### src/rtl/bram_rd_burst_ctrl.sv
// Burst read initiator for a fixed-latency BRAM read port, returning words through a credit-protected FWFT buffer.
// Defining BRAM_RD_BURST_CTRL_STAT_EN adds saturating output-stall and credit-stall counters.
module bram_rd_burst_ctrl #(
    parameter int RD_ADDR_WDT  = 10,
    parameter int DATA_OUT_WDT = 64,
    parameter int PIPE_IN_CNT  = 1,
    parameter int PIPE_OUT_CNT = 1,
    parameter int LEN_WDT      = 11,
    parameter int FIFO_DEPTH   = 8
) (
    input  logic                    clk,
    input  logic                    rst,
    input  logic                    cmd_valid,
    output logic                    cmd_ready,
    input  logic [RD_ADDR_WDT-1:0]  cmd_base_addr,
    input  logic [LEN_WDT-1:0]      cmd_len,
    output logic                    mem_rd_en,
    output logic [RD_ADDR_WDT-1:0]  mem_rd_addr,
    input  logic [DATA_OUT_WDT-1:0] mem_data_out,
    output logic                    out_valid,
    input  logic                    out_ready,
    output logic [DATA_OUT_WDT-1:0] out_data,
    output logic                    out_last,
    output logic                    busy
`ifdef BRAM_RD_BURST_CTRL_STAT_EN
    ,
    output logic [31:0]             stat_stall_cnt,
    output logic [31:0]             stat_credit_stall_cnt
`endif
);

    localparam int RD_LAT = PIPE_IN_CNT + PIPE_OUT_CNT + 1;
    localparam int PTR_W  = $clog2(FIFO_DEPTH);
    localparam int CNT_W  = PTR_W + 1;
    localparam logic [CNT_W-1:0] DEPTH_C = CNT_W'(FIFO_DEPTH);

    typedef enum logic [1:0] {IDLE, RUN, DRAIN} state_t;

    state_t                  state, state_n;
    logic [RD_ADDR_WDT-1:0]  addr_n;
    logic [LEN_WDT-1:0]      rem, rem_n;
    logic [CNT_W-1:0]        used, used_n;
    logic [CNT_W-1:0]        fifo_cnt, fifo_cnt_n;
    logic [PTR_W-1:0]        wr_ptr, rd_ptr;
    logic [RD_LAT-1:0]       vld_p, last_p;
    logic [DATA_OUT_WDT-1:0] fifo_data [FIFO_DEPTH];
    logic                    fifo_last [FIFO_DEPTH];
    logic                    cmd_hs, cmd_go, push, pop, issue_last;

    always_ff @(posedge clk) begin
        assert (FIFO_DEPTH >= RD_LAT + 1 && (FIFO_DEPTH & (FIFO_DEPTH - 1)) == 0)
            else $fatal(1, "bram_rd_burst_ctrl: FIFO_DEPTH must be a power of 2 and >= RD_LAT+1");
    end

    // `used` is in-flight reads plus buffered words; it only drops on a pop,
    // so a read issued now always has a slot reserved when it returns.
    always_comb begin
        cmd_hs     = cmd_valid && cmd_ready;
        cmd_go     = cmd_hs && (cmd_len != '0);
        pop        = (fifo_cnt != '0) && out_ready;
        push       = vld_p[RD_LAT-1];
        issue_last = mem_rd_en && (rem == LEN_WDT'(1));
        used_n     = used + CNT_W'(mem_rd_en) - CNT_W'(pop);
        fifo_cnt_n = fifo_cnt + CNT_W'(push) - CNT_W'(pop);
        state_n    = state;
        addr_n     = mem_rd_addr;
        rem_n      = rem;
        case (state)
            IDLE: begin
                if (cmd_go) begin
                    state_n = RUN;
                    addr_n  = cmd_base_addr;
                    rem_n   = cmd_len;
                end
            end
            RUN: begin
                if (mem_rd_en) begin
                    addr_n = mem_rd_addr + 1'b1;
                    rem_n  = rem - 1'b1;
                    if (rem == LEN_WDT'(1)) state_n = DRAIN;
                end
            end
            DRAIN: begin
                if (pop && out_last) state_n = IDLE;
            end
            default: state_n = IDLE;
        endcase
    end

    // Outputs are registered from next-state values, so mem_rd_en reflects
    // the credit check against the counts of the cycle in which it is high.
    always_ff @(posedge clk) begin
        if (rst) begin
            state       <= IDLE;
            cmd_ready   <= 1'b0;
            busy        <= 1'b0;
            mem_rd_en   <= 1'b0;
            mem_rd_addr <= '0;
            rem         <= '0;
            used        <= '0;
            fifo_cnt    <= '0;
            wr_ptr      <= '0;
            rd_ptr      <= '0;
            vld_p       <= '0;
            last_p      <= '0;
        end else begin
            state       <= state_n;
            cmd_ready   <= (state_n == IDLE);
            busy        <= (state_n != IDLE);
            mem_rd_en   <= (state_n == RUN) && (used_n < DEPTH_C);
            mem_rd_addr <= addr_n;
            rem         <= rem_n;
            used        <= used_n;
            fifo_cnt    <= fifo_cnt_n;
            vld_p       <= (vld_p << 1) | RD_LAT'(mem_rd_en);
            last_p      <= (last_p << 1) | RD_LAT'(issue_last);
            if (push) wr_ptr <= wr_ptr + 1'b1;
            if (pop)  rd_ptr <= rd_ptr + 1'b1;
        end
    end

    always_ff @(posedge clk) begin
        if (push) begin
            fifo_data[wr_ptr] <= mem_data_out;
            fifo_last[wr_ptr] <= last_p[RD_LAT-1];
        end
    end

    assign out_valid = (fifo_cnt != '0);
    assign out_data  = out_valid ? fifo_data[rd_ptr] : '0;
    assign out_last  = out_valid && fifo_last[rd_ptr];

`ifdef BRAM_RD_BURST_CTRL_STAT_EN
    always_ff @(posedge clk) begin
        if (rst || cmd_go) begin
            stat_stall_cnt        <= '0;
            stat_credit_stall_cnt <= '0;
        end else begin
            if (out_valid && !out_ready && stat_stall_cnt != '1)
                stat_stall_cnt <= stat_stall_cnt + 1'b1;
            if (state == RUN && !mem_rd_en && stat_credit_stall_cnt != '1)
                stat_credit_stall_cnt <= stat_credit_stall_cnt + 1'b1;
        end
    end
`endif

endmodule

### config.mk
export PLATFORM = asap7
export DESIGN_NAME = bram_rd_burst_ctrl
export DESIGN_NICKNAME = d
export VERILOG_FILES = /design/src/rtl/bram_rd_burst_ctrl.sv
export SDC_FILE = /design/constraint.sdc
export NUM_CORES = 1
export LEC_CHECK = 0
export ABC_AREA = 0
export BUFFER_PORTS_ARGS = -buffer_cell BUFx3_ASAP7_75t_R
export CORE_UTILIZATION = 55
export CORNER = BC
export CTS_CLUSTER_SIZE = 30
export DETAILED_ROUTE_END_ITERATION = 6
export PLACE_DENSITY = 0.87
export SETUP_SLACK_MARGIN = 50.0
export SLEW_MARGIN = 30
export SYNTH_ARGS = -nofsm -noshare
export SYNTH_HDL_FRONTEND = slang
export SYNTH_SLANG_ARGS = --single-unit
### constraint.sdc
# times in ps, capacitances in fF
create_clock -name clk -period 240 [get_ports clk]
set_input_delay 48 -clock clk [delete_from_list [all_inputs] [get_ports clk]]
set_output_delay 48 -clock clk [all_outputs]
set_load 1 [all_outputs]
### asap7_excerpts/config.mk
# Some lines of asap7/config.mk
# The design's config.mk overrides what is set with ?=.
export DONT_USE_CELLS          = *x1p*_ASAP7* *xp*_ASAP7*
export DONT_USE_CELLS          += SDF* ICG*
export MIN_ROUTING_LAYER       ?= M2
export MIN_CLK_ROUTING_LAYER   ?= M4
export MAX_ROUTING_LAYER       ?= M7
### asap7_excerpts/tech.lef
# Some lines of asap7/lef/asap7_tech_1x_201209.lef
LAYER M2
  TYPE ROUTING ;
  DIRECTION HORIZONTAL ;
  WIDTH 0.018 ;
  PITCH 0.045 0.036 ;
END M2
LAYER M3
  TYPE ROUTING ;
  DIRECTION VERTICAL ;
  PITCH 0.036 ;
  WIDTH 0.018 ;
END M3
LAYER M4
  TYPE ROUTING ;
  DIRECTION HORIZONTAL ;
  PITCH 0.048 ;
  WIDTH 0.024 ;
END M4
LAYER M5
  TYPE ROUTING ;
  DIRECTION VERTICAL ;
  PITCH 0.048 ;
  WIDTH 0.024 ;
END M5
LAYER M6
  TYPE ROUTING ;
  DIRECTION HORIZONTAL ;
  PITCH 0.064 ;
  WIDTH 0.032 ;
END M6
LAYER M7
  TYPE ROUTING ;
  DIRECTION VERTICAL ;
  PITCH 0.064 ;
  WIDTH 0.032 ;
  TYPE ROUTING ;
  DIRECTION VERTICAL ;
END M7
# Some lines of asap7/lef/asap7sc7p5t_28_R_1x_220121a.lef
SITE asap7sc7p5t
  CLASS CORE ;
  SIZE 0.054 BY 0.270 ;
END asap7sc7p5t
### asap7_excerpts/setRC.tcl
# Some lines of asap7/setRC.tcl
# kohm/um and fF/um, for estimates until the routed wires are extracted.
set_layer_rc -layer M2 -resistance 4.62311E-02 -capacitance 1.84542E-01
set_layer_rc -layer M3 -resistance 3.63251E-02 -capacitance 1.53955E-01
set_layer_rc -layer M4 -resistance 2.03083E-02 -capacitance 1.89434E-01
set_layer_rc -layer M5 -resistance 1.93005E-02 -capacitance 1.71593E-01
set_layer_rc -layer M6 -resistance 1.18619E-02 -capacitance 1.76146E-01
set_layer_rc -layer M7 -resistance 1.25311E-02 -capacitance 1.47030E-01
set_wire_rc -signal -resistance 3.23151E-02 -capacitance 1.73323E-01
set_wire_rc -clock -resistance 5.13971E-02 -capacitance 1.44549E-01
### asap7_excerpts/cells.lib
/* An excerpt, not the whole library; the values are those that the flow read. Cells: for some kinds
   of gate, the type with the most instances after synthesis of run 1. It also covers part of the
   worst setup path after synthesis of run 1. Some of that path's arcs have their delay table, in
   full. Units and nominal conditions, the same in each file, are given once. Other cells,
   attributes and tables are omitted. */
/* asap7/lib/NLDM/asap7sc7p5t_AO_RVT_FF_nldm_211120.lib.gz */
library (asap7sc7p5t_AO_RVT_FF_nldm_211120) {
  delay_model : table_lookup;
  capacitive_load_unit (1,ff);
  leakage_power_unit : "1pW";
  time_unit : "1ps";
  voltage_unit : "1V";
  nom_temperature : 0;
  nom_voltage : 0.77;
  operating_conditions (PVT_0P77V_0C) {
    process : 1;
    temperature : 0;
    voltage : 0.77;
  }
  cell (AO21x1_ASAP7_75t_R) {
    area : 0.08748;
    leakage_power () {
      value : 82.0151;
    }
    pin (Y) {
      direction : output;
      function : "(A1 * A2) + (B)";
    }
    pin (A1) {
      direction : input;
      capacitance : 0.620008;
    }
    pin (A2) {
      direction : input;
      capacitance : 0.634173;
    }
    pin (B) {
      direction : input;
      capacitance : 0.634463;
    }
  }
}
/* asap7/lib/NLDM/asap7sc7p5t_INVBUF_RVT_FF_nldm_220122.lib.gz */
library (asap7sc7p5t_INVBUF_RVT_FF_nldm_211120) {
  cell (INVx1_ASAP7_75t_R) {
    area : 0.04374;
    leakage_power () {
      value : 32.6162;
    }
    pin (Y) {
      direction : output;
      function : "!A";
    }
    pin (A) {
      direction : input;
      capacitance : 0.683716;
    }
  }
}
/* asap7/lib/NLDM/asap7sc7p5t_SIMPLE_RVT_FF_nldm_211120.lib.gz */
library (asap7sc7p5t_SIMPLE_RVT_FF_nldm_250407) {
  lu_table_template (delay_template_7x7) {
    variable_1 : input_net_transition;
    variable_2 : total_output_net_capacitance;
  }
  cell (AND4x2_ASAP7_75t_R) {
    area : 0.11664;
    pin (Y) {
      direction : output;
      function : "(A * B * C * D)";
      timing () {
        related_pin : "B";
        timing_sense : positive_unate;
        timing_type : combinational;
        cell_rise (delay_template_7x7) {
          index_1 ("5, 10, 20, 40, 80, 160, 320");
          index_2 ("1.44, 2.88, 5.76, 11.52, 23.04, 46.08, 92.16");
          values ( \
            "25.0869, 28.3533, 33.6849, 42.6622, 58.7168, 89.4469, 150.343", \
            "26.0284, 29.3006, 34.6245, 43.6034, 59.6647, 90.3998, 151.292", \
            "28.0405, 31.3066, 36.6259, 45.605, 61.6656, 92.4086, 153.307", \
            "31.7898, 35.1173, 40.4947, 49.5146, 65.6185, 96.3557, 157.226", \
            "37.4246, 40.7826, 46.2263, 55.3756, 71.7192, 102.561, 163.428", \
            "45.8357, 49.3269, 54.8835, 64.0628, 80.3542, 111.429, 172.51", \
            "57.8999, 61.711, 67.5984, 77.0484, 93.4662, 124.503, 185.355" \
          );
        }
      }
    }
    pin (A) {
      direction : input;
      capacitance : 0.656848;
    }
    pin (B) {
      direction : input;
      capacitance : 0.613642;
    }
    pin (C) {
      direction : input;
      capacitance : 0.611367;
    }
    pin (D) {
      direction : input;
      capacitance : 0.629098;
    }
  }
  cell (NOR2x1_ASAP7_75t_R) {
    area : 0.08748;
    cell_leakage_power : 45.8729;
    leakage_power () {
      value : 45.8729;
    }
    pin (Y) {
      direction : output;
      function : "(!A * !B)";
    }
    pin (A) {
      direction : input;
      capacitance : 1.08944;
    }
    pin (B) {
      direction : input;
      capacitance : 1.10419;
    }
  }
  cell (OR2x2_ASAP7_75t_R) {
    area : 0.08748;
    pin (Y) {
      direction : output;
      function : "(A) + (B)";
      timing () {
        related_pin : "B";
        timing_sense : positive_unate;
        timing_type : combinational;
        cell_fall (delay_template_7x7) {
          index_1 ("5, 10, 20, 40, 80, 160, 320");
          index_2 ("1.44, 2.88, 5.76, 11.52, 23.04, 46.08, 92.16");
          values ( \
            "16.225, 18.6723, 22.7741, 29.9902, 43.6245, 70.4818, 124.008", \
            "17.7157, 20.1673, 24.2669, 31.485, 45.1278, 71.9987, 125.53", \
            "20.7449, 23.1828, 27.2918, 34.5244, 48.1613, 75.0262, 128.562", \
            "25.3558, 27.8826, 32.067, 39.4018, 53.0628, 79.912, 133.431", \
            "31.7211, 34.3749, 38.662, 46.0449, 59.873, 86.7579, 140.292", \
            "40.5492, 43.4688, 47.965, 55.4839, 69.2089, 96.2105, 149.902", \
            "53.1257, 56.3535, 61.3534, 69.1992, 83.0302, 109.82, 163.451" \
          );
        }
      }
    }
    pin (A) {
      direction : input;
      capacitance : 0.574119;
    }
    pin (B) {
      direction : input;
      capacitance : 0.572042;
    }
  }
}
/* asap7/lib/NLDM/asap7sc7p5t_SEQ_RVT_FF_nldm_220123.lib */
library (asap7sc7p5t_SEQ_RVT_FF_nldm_220123) {
  lu_table_template (delay_template_7x7) {
    variable_1 : input_net_transition;
    variable_2 : total_output_net_capacitance;
  }
  cell (DFFHQNx1_ASAP7_75t_R) {
    area : 0.2916;
    leakage_power () {
      value : 150.698;
    }
    pin (QN) {
      direction : output;
      function : "IQN";
      timing () {
        related_pin : "CLK";
        timing_sense : non_unate;
        timing_type : rising_edge;
        cell_rise (delay_template_7x7) {
          index_1 ("5, 10, 20, 40, 80, 160, 320");
          index_2 ("0.72, 1.44, 2.88, 5.76, 11.52, 23.04, 46.08");
          values ( \
            "33.7549, 37.0862, 42.5329, 51.6495, 67.6078, 98.0141, 158.312", \
            "35.3278, 38.6193, 44.0722, 53.2093, 69.1807, 99.5755, 159.863", \
            "37.8917, 41.225, 46.6707, 55.7888, 71.7458, 102.15, 162.447", \
            "41.5975, 44.9369, 50.3807, 59.4977, 75.4545, 105.863, 166.15", \
            "46.4214, 49.7606, 55.2055, 64.3239, 80.2705, 110.691, 170.977", \
            "52.6827, 56.0193, 61.4665, 70.5944, 86.5556, 116.977, 177.287", \
            "60.1412, 63.481, 68.9239, 78.0464, 94.0076, 124.42, 184.711" \
          );
        }
      }
    }
    pin (CLK) {
      direction : input;
      capacitance : 0.52201;
    }
    pin (D) {
      direction : input;
      capacitance : 0.62135;
    }
    ff (IQN,IQNN) {
      clocked_on : "CLK";
      next_state : "!D";
    }
  }
}
; Word level (Yosys, flattened, before mapping)
; Memory sizes are Yosys's and may differ from the RTL's. A register that Yosys moved wholly into a read port is not among the register bits.
; Index checks and enable logic that the tools add are counted.
[totals]
ram_bits = 520
word_cells = 63
ff_bits = 46
memories = 2
out_inout_bits = 79
[op_classes]
n_reduce_logical = 14
eq_ne = 6
n_mux = 18
n_addsub = 8
n_bitwise = 2
magnitude_cmp = 1
[mem_list]
columns = name, words, width, rd, rd_ports_with_merged_regs, wr, line
row1 = fifo_data, 8, 64, 1, 1, 1, 46  ; logic [DATA_OUT_WDT-1:0] fifo_data [FIFO_DEPTH];
row2 = fifo_last, 8, 1, 1, 1, 1, 47  ; logic fifo_last [FIFO_DEPTH];
[ops]
columns = op, n
row1 = 64-bit 2-to-1 mux, 1
row2 = 11-bit 2-to-1 mux, 2
row3 = 11-bit case mux with 2 select lines, 1
row4 = 10-bit 2-to-1 mux, 2
row5 = 10-bit case mux with 2 select lines, 1
row6 = 3-bit 2-to-1 mux, 4
row7 = "11-bit by 1-bit equality test with 1-bit output, second input constant", 1
row8 = 11-bit nonzero test, 1
row9 = "11-bit by 1-bit subtractor with 11-bit output, second input constant", 1
row10 = "10-bit by 1-bit adder with 10-bit output, second input constant", 1
row11 = 4-bit by 1-bit adder with 4-bit output, 2
row12 = 2-bit 2-to-1 mux, 4
row13 = 4-bit by 1-bit subtractor with 4-bit output, 2
row14 = 1-bit logical AND, 7
row15 = "3-bit by 1-bit adder with 3-bit output, second input constant", 2
row16 = 3-bit by 1-bit OR with 3-bit output, 2
row17 = 2-bit case mux with 3 select lines, 1
row18 = "2-bit by 1-bit equality test with 1-bit output, second input constant", 2
row19 = 2-bit zero test, 2
row20 = "4-bit less-than comparator, second input constant", 1
row21 = "2-bit != test, second input constant", 2
row22 = 2-bit nonzero test, 2
row23 = 4-bit nonzero test, 1
row24 = 3-bit AND reduction, 1
row25 = other kinds (2), 3

; Logic depth before layout (Yosys ltp)
; Gate-level depths: netlist of run 1.
[logic_depth]
word_depth = 7
mapped_depth = 9
ltp_nobuf = 8

; Least setup slack after synthesis of run 1
; OpenSTA, ideal clock, no wires.
[synth_path]
path_type = register to register
start = register fifo_cnt[0]
end = register fifo_cnt[2]
stages_incl_launch_ff = 10
arrival_ps = 236.4
path_buffers = 1
setup_time_ps = 15.0
t_required_ps = 225.0
synth_period_minus_slack_ps = 251.4
slack_ps = -11.4
cell_sequence = DFFHQNx1 > AND4x2 > OR2x2 > BUFx6f > XNOR2x2 > OR2x2 > FAx1 > XNOR2x2 > XNOR2x2 > AND2x2
[synth_via]
elab_chain_cells = 3
elab_cells_between_ends = 4
[synth_rtl]
columns = element, line
row1 = "start, declared", 43  ; logic [CNT_W-1:0] fifo_cnt, fifo_cnt_n;
row2 = "start signal, assigned", 114  ; fifo_cnt <= fifo_cnt_n;
row3 = "parallel branches: the longest is 2 deep, another holds 4-bit by 1-bit adder with 4-bit output", n/a
row4 = 4-bit by 1-bit subtractor with 4-bit output *, 64  ; fifo_cnt_n = fifo_cnt + CNT_W'(push) - CNT_W'(pop);
; Every way passes the cells marked *.
; A chain may end at the register's enable or synchronous reset.

; Use of the excerpt's cells after synthesis of run 1
[synth_cell_usage]
columns = lib_cell, n, area_um2
row1 = DFFHQNx1, 569, 165.920
row2 = AO21x1, 549, 48.027
row3 = NOR2x1, 522, 45.665
row4 = INVx1, 298, 13.035
row5 = OR2x2, 6, 0.525
row6 = AND4x2, 1, 0.117
row7 = types not in the excerpt (33), 1126, 108.009
row8 = all cells, 3071, 381.296

; Slew, load and delay along the worst setup path after synthesis of run 1
; OpenSTA, ideal clock, no wires.
[synth_path_start]
path_type = register to register
launch_clk_at_ps = 0.0
[synth_arcs]
columns = lib_cell, arc, edges, input_transition_ps, fanout, output_load_fF, cell_delay_ps, out_arrival_ps
row1 = DFFHQNx1, CLK -> QN, rise -> rise, 0.0, 5, 3.47, 42.9, 42.9
row2 = AND4x2, B -> Y, rise -> rise, 29.2, 5, 4.63, 36.3, 79.2
row3 = OR2x2, B -> Y, rise -> rise, 22.0, 1, 1.33, 18.0, 97.2
row4 = BUFx6f, A -> Y, rise -> rise, 7.9, 6, 5.61, 13.7, 110.9
row5 = XNOR2x2, B -> Y, rise -> fall, 9.0, 2, 1.65, 25.9, 136.8
row6 = OR2x2, B -> Y, fall -> fall, 9.6, 2, 2.84, 20.0, 156.8
row7 = FAx1, B -> CON, fall -> rise, 11.8, 1, 1.01, 18.4, 175.2
row8 = XNOR2x2, B -> Y, rise -> fall, 29.0, 1, 0.92, 27.9, 203.1
row9 = XNOR2x2, B -> Y, fall -> rise, 7.6, 1, 0.58, 19.7, 222.8
row10 = AND2x2, B -> Y, rise -> rise, 6.6, 1, 0.62, 13.6, 236.4
[synth_path_end]
arrival_ps = 236.4
t_required_ps = 225.0
slack_ps = -11.4

==> flow_summary.json, run 1 <==
{
  "track_usage": 0.115,
  "grt_pass1_wl_um": 12400,
  "rsz0062_at_grt": "true",
  "topRoutingLayerUsed": "M5",
  "p_per_area_nw_per_um2": 24300,
  "cts-root-buf": "BUFx8",
  "vias": 27300,
  "ys_async_sr_fraction": 0,
  "io_pins": 168,
  "dieArea_um2": 803,
  "layout-drive-gt1-share": 0.305,
  "cts_tree": "built",
  "syn_avg_cell_area_um2": 0.124,
  "intPower_uw": 7510,
  "fmax_ghz": 2.99,
  "power.share.clock": 0.242,
  "tightest_slew_ps": 137,
  "worst-endpoint-arrival_ps": 287,
  "die_x_um": 28.3,
  "whs_path_depth": 3,
  "m4WireLength_um": 946,
  "switching_share": 0.303,
  "hold_class": "input pin to flop",
  "yosys-top-cells-area": "DFFHQNx1, AO21x1, NOR2x1",
  "slew_headroom": 0.573,
  "multi_input_area_um2": 191,
  "whs_endpoint": "rem[1]$_SDFFE_PP0P_",
  "violations": "setup timing",
  "synthToLayoutAreaGrowth_pct": 16.3,
  "netlist_area_um2": 381,
  "regArea_um2": 166,
  "cts.sink_count": 569,
  "htree_levels": 1,
  "clk_pin_slew_ps": 15,
  "timing.hold.ws_ps": 3.91,
  "dp_slack_ps": -7.16,
  "status": "finished, violations left",
  "worstHoldStart": "rst",
  "required_ps": 192,
  "io_buffers": 167,
  "finalNetCount": 3494,
  "rows": 97,
  "synth_cell_types": 39,
  "drtIter0Drc": 680,
  "wl_per_cell_um": 2.20,
  "synth_top_cell_by_area": "DFFHQNx1",
  "insertion_delay_ps": 81,
  "startpoint_type": "flop",
  "reg2reg_slack_ps": -5,
  "yosys_warnings": 1,
  "grt_pass1_vias": 24800,
  "m2Wirelength_um": 2900,
  "initial_utilization": 0.554,
  "maxCapViolations": 0,
  "drc": 0,
  "reg2regPathDepth": 10,
  "synth_top_area_frac": 0.435,
  "power_frac_comb": 0.361,
  "numCtsBuffers": 29,
  "hpwl_um": 4800,
  "setup_slack_ps": -94.6,
  "cellLeakagePower_uw": 0.318,
  "min_period_ps": 335,
  "totalWireLength_um": 8090,
  "synthCells": 3071,
  "overflow": 0,
  "fin_skew_ps": 9.13,
  "core_region_area_um2": 689,
  "m3_length_um": 4090,
  "grt_max_degree": 67,
  "die_h_um": 28.3,
  "first_pass_iters": 4,
  "critPathCaptureType": "output port",
  "clock_path_buffers": 3,
  "finalMaxSlewViolations": 0,
  "rr_endpoint": "busy$_SDFF_PP0_",
  "fin_crit_sh": 1.39,
  "routed_via_density": 7.45,
  "diodes": 0,
  "p_seq_frac": 0.397,
  "synth-main-ff-cell": "DFFHQNx1",
  "utilization": 0.644,
  "p_sw_uw": 3260,
  "ys_ff_latch": 569,
  "antenna_left": 0,
  "syn_nets": 3162,
  "finalPower_uw": 10800,
  "peakVddDrop_mv": 13.2,
  "nFillCells": 3149,
  "gp_congestion": 0.550,
  "cp_max_fo": 27,
  "setup_violations": 68,
  "worstSetupPathType": "flop to output port",
  "seq_area_frac_synth": 0.435,
  "final_hold_viol_count": 0
}
[what timing repair did]
item,CTS,global route
cloned,8,11
endpoints found under the hold margin,529,6
pin swaps,23,42
resized for setup,101,64
setup buffers,26,38
endpoints found under the setup margin,495,367
hold buffers,157,3
[metrics by stage]
stage / TNS (ps) / std cells / cell area (µm²)
floorplan: -22.8 / 3071 / 390
global placement: -43.7 / 3372 / 403
detailed placement: -56.0 / 3372 / 403
CTS: -5196 / 3617 / 436
global route: -5867 / 3669 / 444
finish: -5444 / 3669 / 444
[worst max path at each step]
stage / start / endpoint / slack, ps
floorplan: fifo_cnt[0]$_SDFF_PP0_ / fifo_cnt[2]$_SDFF_PP0_ / -11
global placement: flop / out_data[12] / -7
detailed placement: flop / out_data[12] / -7
CTS: flop / out_data[55] / -85
global route: flop / out_data[34] / -97
finish: flop / out_data[34] / -95
[flip-flops by register name (all words and copies together) (netlist names), 2 cells and up, named ones only]
name         count
fifo_cnt         4
mem_rd_addr     10
rd_ptr           3
state            2
wr_ptr           3
last_p           3
fifo_last        8
rem             11
fifo_data      512
used             4
vld_p            3
[final cells by class]
class | count | share of cell area
clock inverters | 20 | 0.00726
well taps | 243 | 0.0160
clock buffers | 34 | 0.0222
flip-flops and latches | 569 | 0.374
inverters | 298 | 0.0300
multi-input cells | 1978 | 0.431
repair buffers | 527 | 0.120
[placed cells by master, fill, tap and decap left out, types with 19 or more instances in the layout]
cell type / n
AND3x1: 76
AO21x1: 549
BUFx12f: 28
BUFx16f: 26
BUFx2: 161
BUFx3: 262
BUFx6f: 62
DFFHQNx1: 558
INVx1: 288
NAND2x1: 239
NAND2x2: 55
NOR2x1: 483
NOR2x2: 39
OA211x2: 262
OA21x2: 19
OR3x1: 140
[routing by layer]
layer | vias to the layer above | track usage
M7 | - | 0
M6 | 0 | 0
M5 | 0 | 0.0140
M4 | 158 | 0.0213
M3 | 1696 | 0.245
M2 | 14700 | 0.277
M1 | 10800 | -
[worst max-delay path, cell delays in order (launching register included)]
cell and delay, ps:
DFFHQNx3 58, BUFx12f 20, BUFx12f 26, NAND2x1 7
OA211x2 27, OR3x1 21, AND3x1 13, BUFx3 12
[cells in the mapped netlist, types with 4 or more instances]
| cell type | n |
|---|---|
| AND2x2 | 19 |
| AO21x1 | 549 |
| BUFx4f | 18 |
| OR2x2 | 6 |
| NAND2x1 | 294 |
| AOI21x1 | 17 |
| AND3x1 | 84 |
| XNOR2x2 | 8 |
| OR3x1 | 142 |
| BUFx3 | 39 |
| DFFHQNx1 | 569 |
| INVx1 | 298 |
| AND4x1 | 8 |
| NOR2x1 | 522 |
| OAI21x1 | 4 |
| OA211x2 | 262 |
| BUFx2 | 174 |
| OR4x1 | 5 |
| OA21x2 | 19 |
[cells by family after synthesis]
| logic type | after synthesis | synth area share |
|---|---|---|
| AND/OR/NAND/NOR | 1096 | 0.254 |
| AO/OA/AOI/OAI | 860 | 0.222 |
| flip-flops | 569 | 0.435 |
| buffers and inverters | 533 | 0.0837 |
| XOR/XNOR | 11 | 0.00467 |
| adder cells (fa/ha/maj) | 2 | 0.00107 |
[power by group through the flow]
stage	Combinational (µW)	Sequential [µW]	Clock (µW)
2_1_floorplan	2920	4380	0
3_3_place_gp	3530	4400	0
3_5_place_dp	3550	4400	0
4_1_cts	3780	4280	2610
5_1_grt	4040	4290	2710
6_report	3890	4280	2610
(Power assumes the default switching activity.)
==> inputs of run 2 (changes only) <==
--- a/config.mk
+++ b/config.mk
@@ -7,11 +7,11 @@
 export LEC_CHECK = 0
 export ABC_AREA = 0
 export BUFFER_PORTS_ARGS = -buffer_cell BUFx3_ASAP7_75t_R
-export CORE_UTILIZATION = 55
+export CORE_UTILIZATION = 63
 export CORNER = BC
 export CTS_CLUSTER_SIZE = 30
 export DETAILED_ROUTE_END_ITERATION = 6
-export PLACE_DENSITY = 0.87
+export PLACE_DENSITY = 0.93
 export SETUP_SLACK_MARGIN = 50.0
 export SLEW_MARGIN = 30
 export SYNTH_ARGS = -nofsm -noshare
==> constraint.sdc (replaced) <==
# times in ps, capacitances in fF
create_clock -name clk -period 430 [get_ports clk]
set_input_delay 86 -clock clk [delete_from_list [all_inputs] [get_ports clk]]
set_output_delay 86 -clock clk [all_outputs]
set_load 1 [all_outputs]
==> run 2 against run 1 <==
  * The run now ends clean
  * Sequential cell count is the same
  * Global-route usage increased by 0.79 points
  * Sequential power down 44%
  * First-iteration DRC count is 5.0% lower
  * Total power down 47%
  * Core utilization grew 3.6 points
  * Design area down 8.4%
  * Hold slack better by 18 ps
  * Count of clock-buffer cells in the layout rose by 7
  * Critical path depth shrank 1
  * Sequential share of layout area up 3.4 points
  * Die area down 12%
  * Critical path type unchanged
==> flow_summary.json, run 2 (synthesis results as in run 1) <==
{
  "crit_path_frequent_cell": "BUFx3",
  "routed_via_density": 7.93,
  "insertion_delay_ps": 79,
  "worst_path_dominant_cell_family": "flip-flops",
  "dieArea_um2": 708,
  "startpoint_type": "flop",
  "grt_pass1_wl_um": 11700,
  "slew_headroom": 0.317,
  "io_pins": 168,
  "worst-endpoint-arrival_ps": 316,
  "cp_max_fo": 67,
  "power_frac_comb": 0.344,
  "finalMaxSlewViolations": 0,
  "largest_reg_flops": 512,
  "rsz0062_at_grt": "true",
  "grt_pass1_vias": 24000,
  "clk_pin_slew_ps": 23,
  "hold_class": "input pin to flop",
  "drc": 0,
  "required_ps": 344,
  "maxCapViolations": 0,
  "cts_tree": "built",
  "grt_max_degree": 130,
  "fin_crit_sh": 0.934,
  "stdcell_count": 3296,
  "worstSetupPathType": "flop to output port",
  "cp_cell_sequence": "BUFx3, BUFx12f, OA211x2, OR3x1, AND3x1, BUFx3",
  "min_period_ps": 402,
  "final_cell_mix": "DFFHQNx1, AO21x1, NOR2x1",
  "gp_congestion": 0.568,
  "rows": 90,
  "critPathCaptureType": "output port",
  "diodes": 0,
  "p_sw_uw": 1690,
  "cts-root-buf": "BUFx8",
  "totalWireLength_um": 7520,
  "nFillCells": 2605,
  "wl_per_cell_um": 2.28,
  "die_h_um": 26.6,
  "top_regs": "fifo_data x512, rem x11, mem_rd_addr x10",
  "final_hold_viol_count": 0,
  "htree_levels": 1,
  "switching_share": 0.294,
  "numCtsBuffers": 28,
  "tightest_slew_ps": 219,
  "p_seq_frac": 0.416,
  "regMostFlops": "fifo_data",
  "p_per_area_nw_per_um2": 14200,
  "initial_utilization": 0.639,
  "track_usage": 0.123,
  "fin_skew_ps": 9.01,
  "overflow": 0,
  "die_x_um": 26.6,
  "post-place-cells": 3227,
  "antenna_left": 0,
  "synthToLayoutAreaGrowth_pct": 6.52,
  "io_buffers": 167,
  "power.share.clock": 0.239,
  "intPower_uw": 4060,
  "cp_slowest_cell": "DFFHQNx3",
  "fmax_ghz": 2.49,
  "mostFrequentLayoutCell": "DFFHQNx1",
  "layout-drive-gt1-share": 0.202,
  "clock_path_buffers": 3,
  "status": "finished, final reports clean",
  "finalNetCount": 3189,
  "setup_violations": 0,
  "core_region_area_um2": 597,
  "first_pass_iters": 4,
  "hpwl_um": 4460,
  "vias": 26100,
  "max_stage_delay_ps": 64,
  "crit_buf_inv": 3,
  "drtIter0Drc": 646,
  "cts.sink_count": 569,
  "peakVddDrop_mv": 6.65,
  "cellLeakagePower_uw": 0.282,
  "fin_tns_setup_ps": 0,
  "multi_input_area_um2": 185,
  "regArea_um2": 166
}
==> run 2: cell count changes in the layout (fill, tap and decap cells not counted), sizes merged <==
cell,delta
BUF,-288
AND3,-9
CKINVDC,-3
INV,-10
==> run 2: power groups by stage <==
stage	registers, µW	clock network, µW	logic [µW]
2_1_floorplan	2450	0	1470
3_3_place_gp	2460	0	1840
3_5_place_dp	2470	0	1860
4_1_cts	2400	1380	1890
5_1_grt	2400	1430	2050
6_report	2390	1380	1980
==> run 2: layout make-up <==
class	count	share of cell area
Inverter	298	0.0323
Timing Repair Buffer	232	0.0631
Clock buffer	41	0.0254
Sequential cell	569	0.409
Multi-Input combinational cell	1969	0.455
Clock inverter	7	0.00284
Tap cell	180	0.0129
==> run 2: worst paths after layout <==
| kind | start | end | slack, ps | cells past startpoint |
|---|---|---|---|---|
| setup reg to reg | vld_p[2]$_SDFF_PP0_ | fifo_data[2][12]$_DFFE_PP_ | 152 | 6 |
| hold / removal | mem_data_out[60] | fifo_data[7][60]$_DFFE_PP_ | 21 | 2 |
| setup / recovery | flop | out_data[14] | 28 | 6 |
| hold reg to reg | last_p[1]$_SDFF_PP0_ | last_p[2]$_SDFF_PP0_ | 27 | 1 |
==> run 2: metal layers <==
metal  routed length [µm]  track usage  part of all wire  vias to the layer above
M7                      0            0                 0                        -
M3                   3770        0.263              0.50                     1782
M2                   2550        0.282              0.34                    14000
M1                      -            -                 -                    10200
M5                    198       0.0232             0.026                        2
M6                      1            0           0.00013                        0
M4                    992       0.0290              0.13                      151
==> run 2: repair_timing <==
action,in CTS,in global routing
setup buffers,4,7
cloned,0,8
gates resized for setup,15,55
hold buffers,0,0
pin swaps,0,48
setup endpoints to repair,65,61
==> run 2: per-stage QoR <==
step	instance area (µm²)	worst slack [ps]	util	total power, µW	hold WS, ps
floorplan	381	164	-	3910	32.7
global placement	389	112	0.651	4300	33.1
detailed placement	389	108	0.651	4330	33.3
CTS	401	48.1	0.672	5660	19.0
global route	406	41.3	0.680	5880	18.3
finish	406	28.3	0.680	5750	21.4
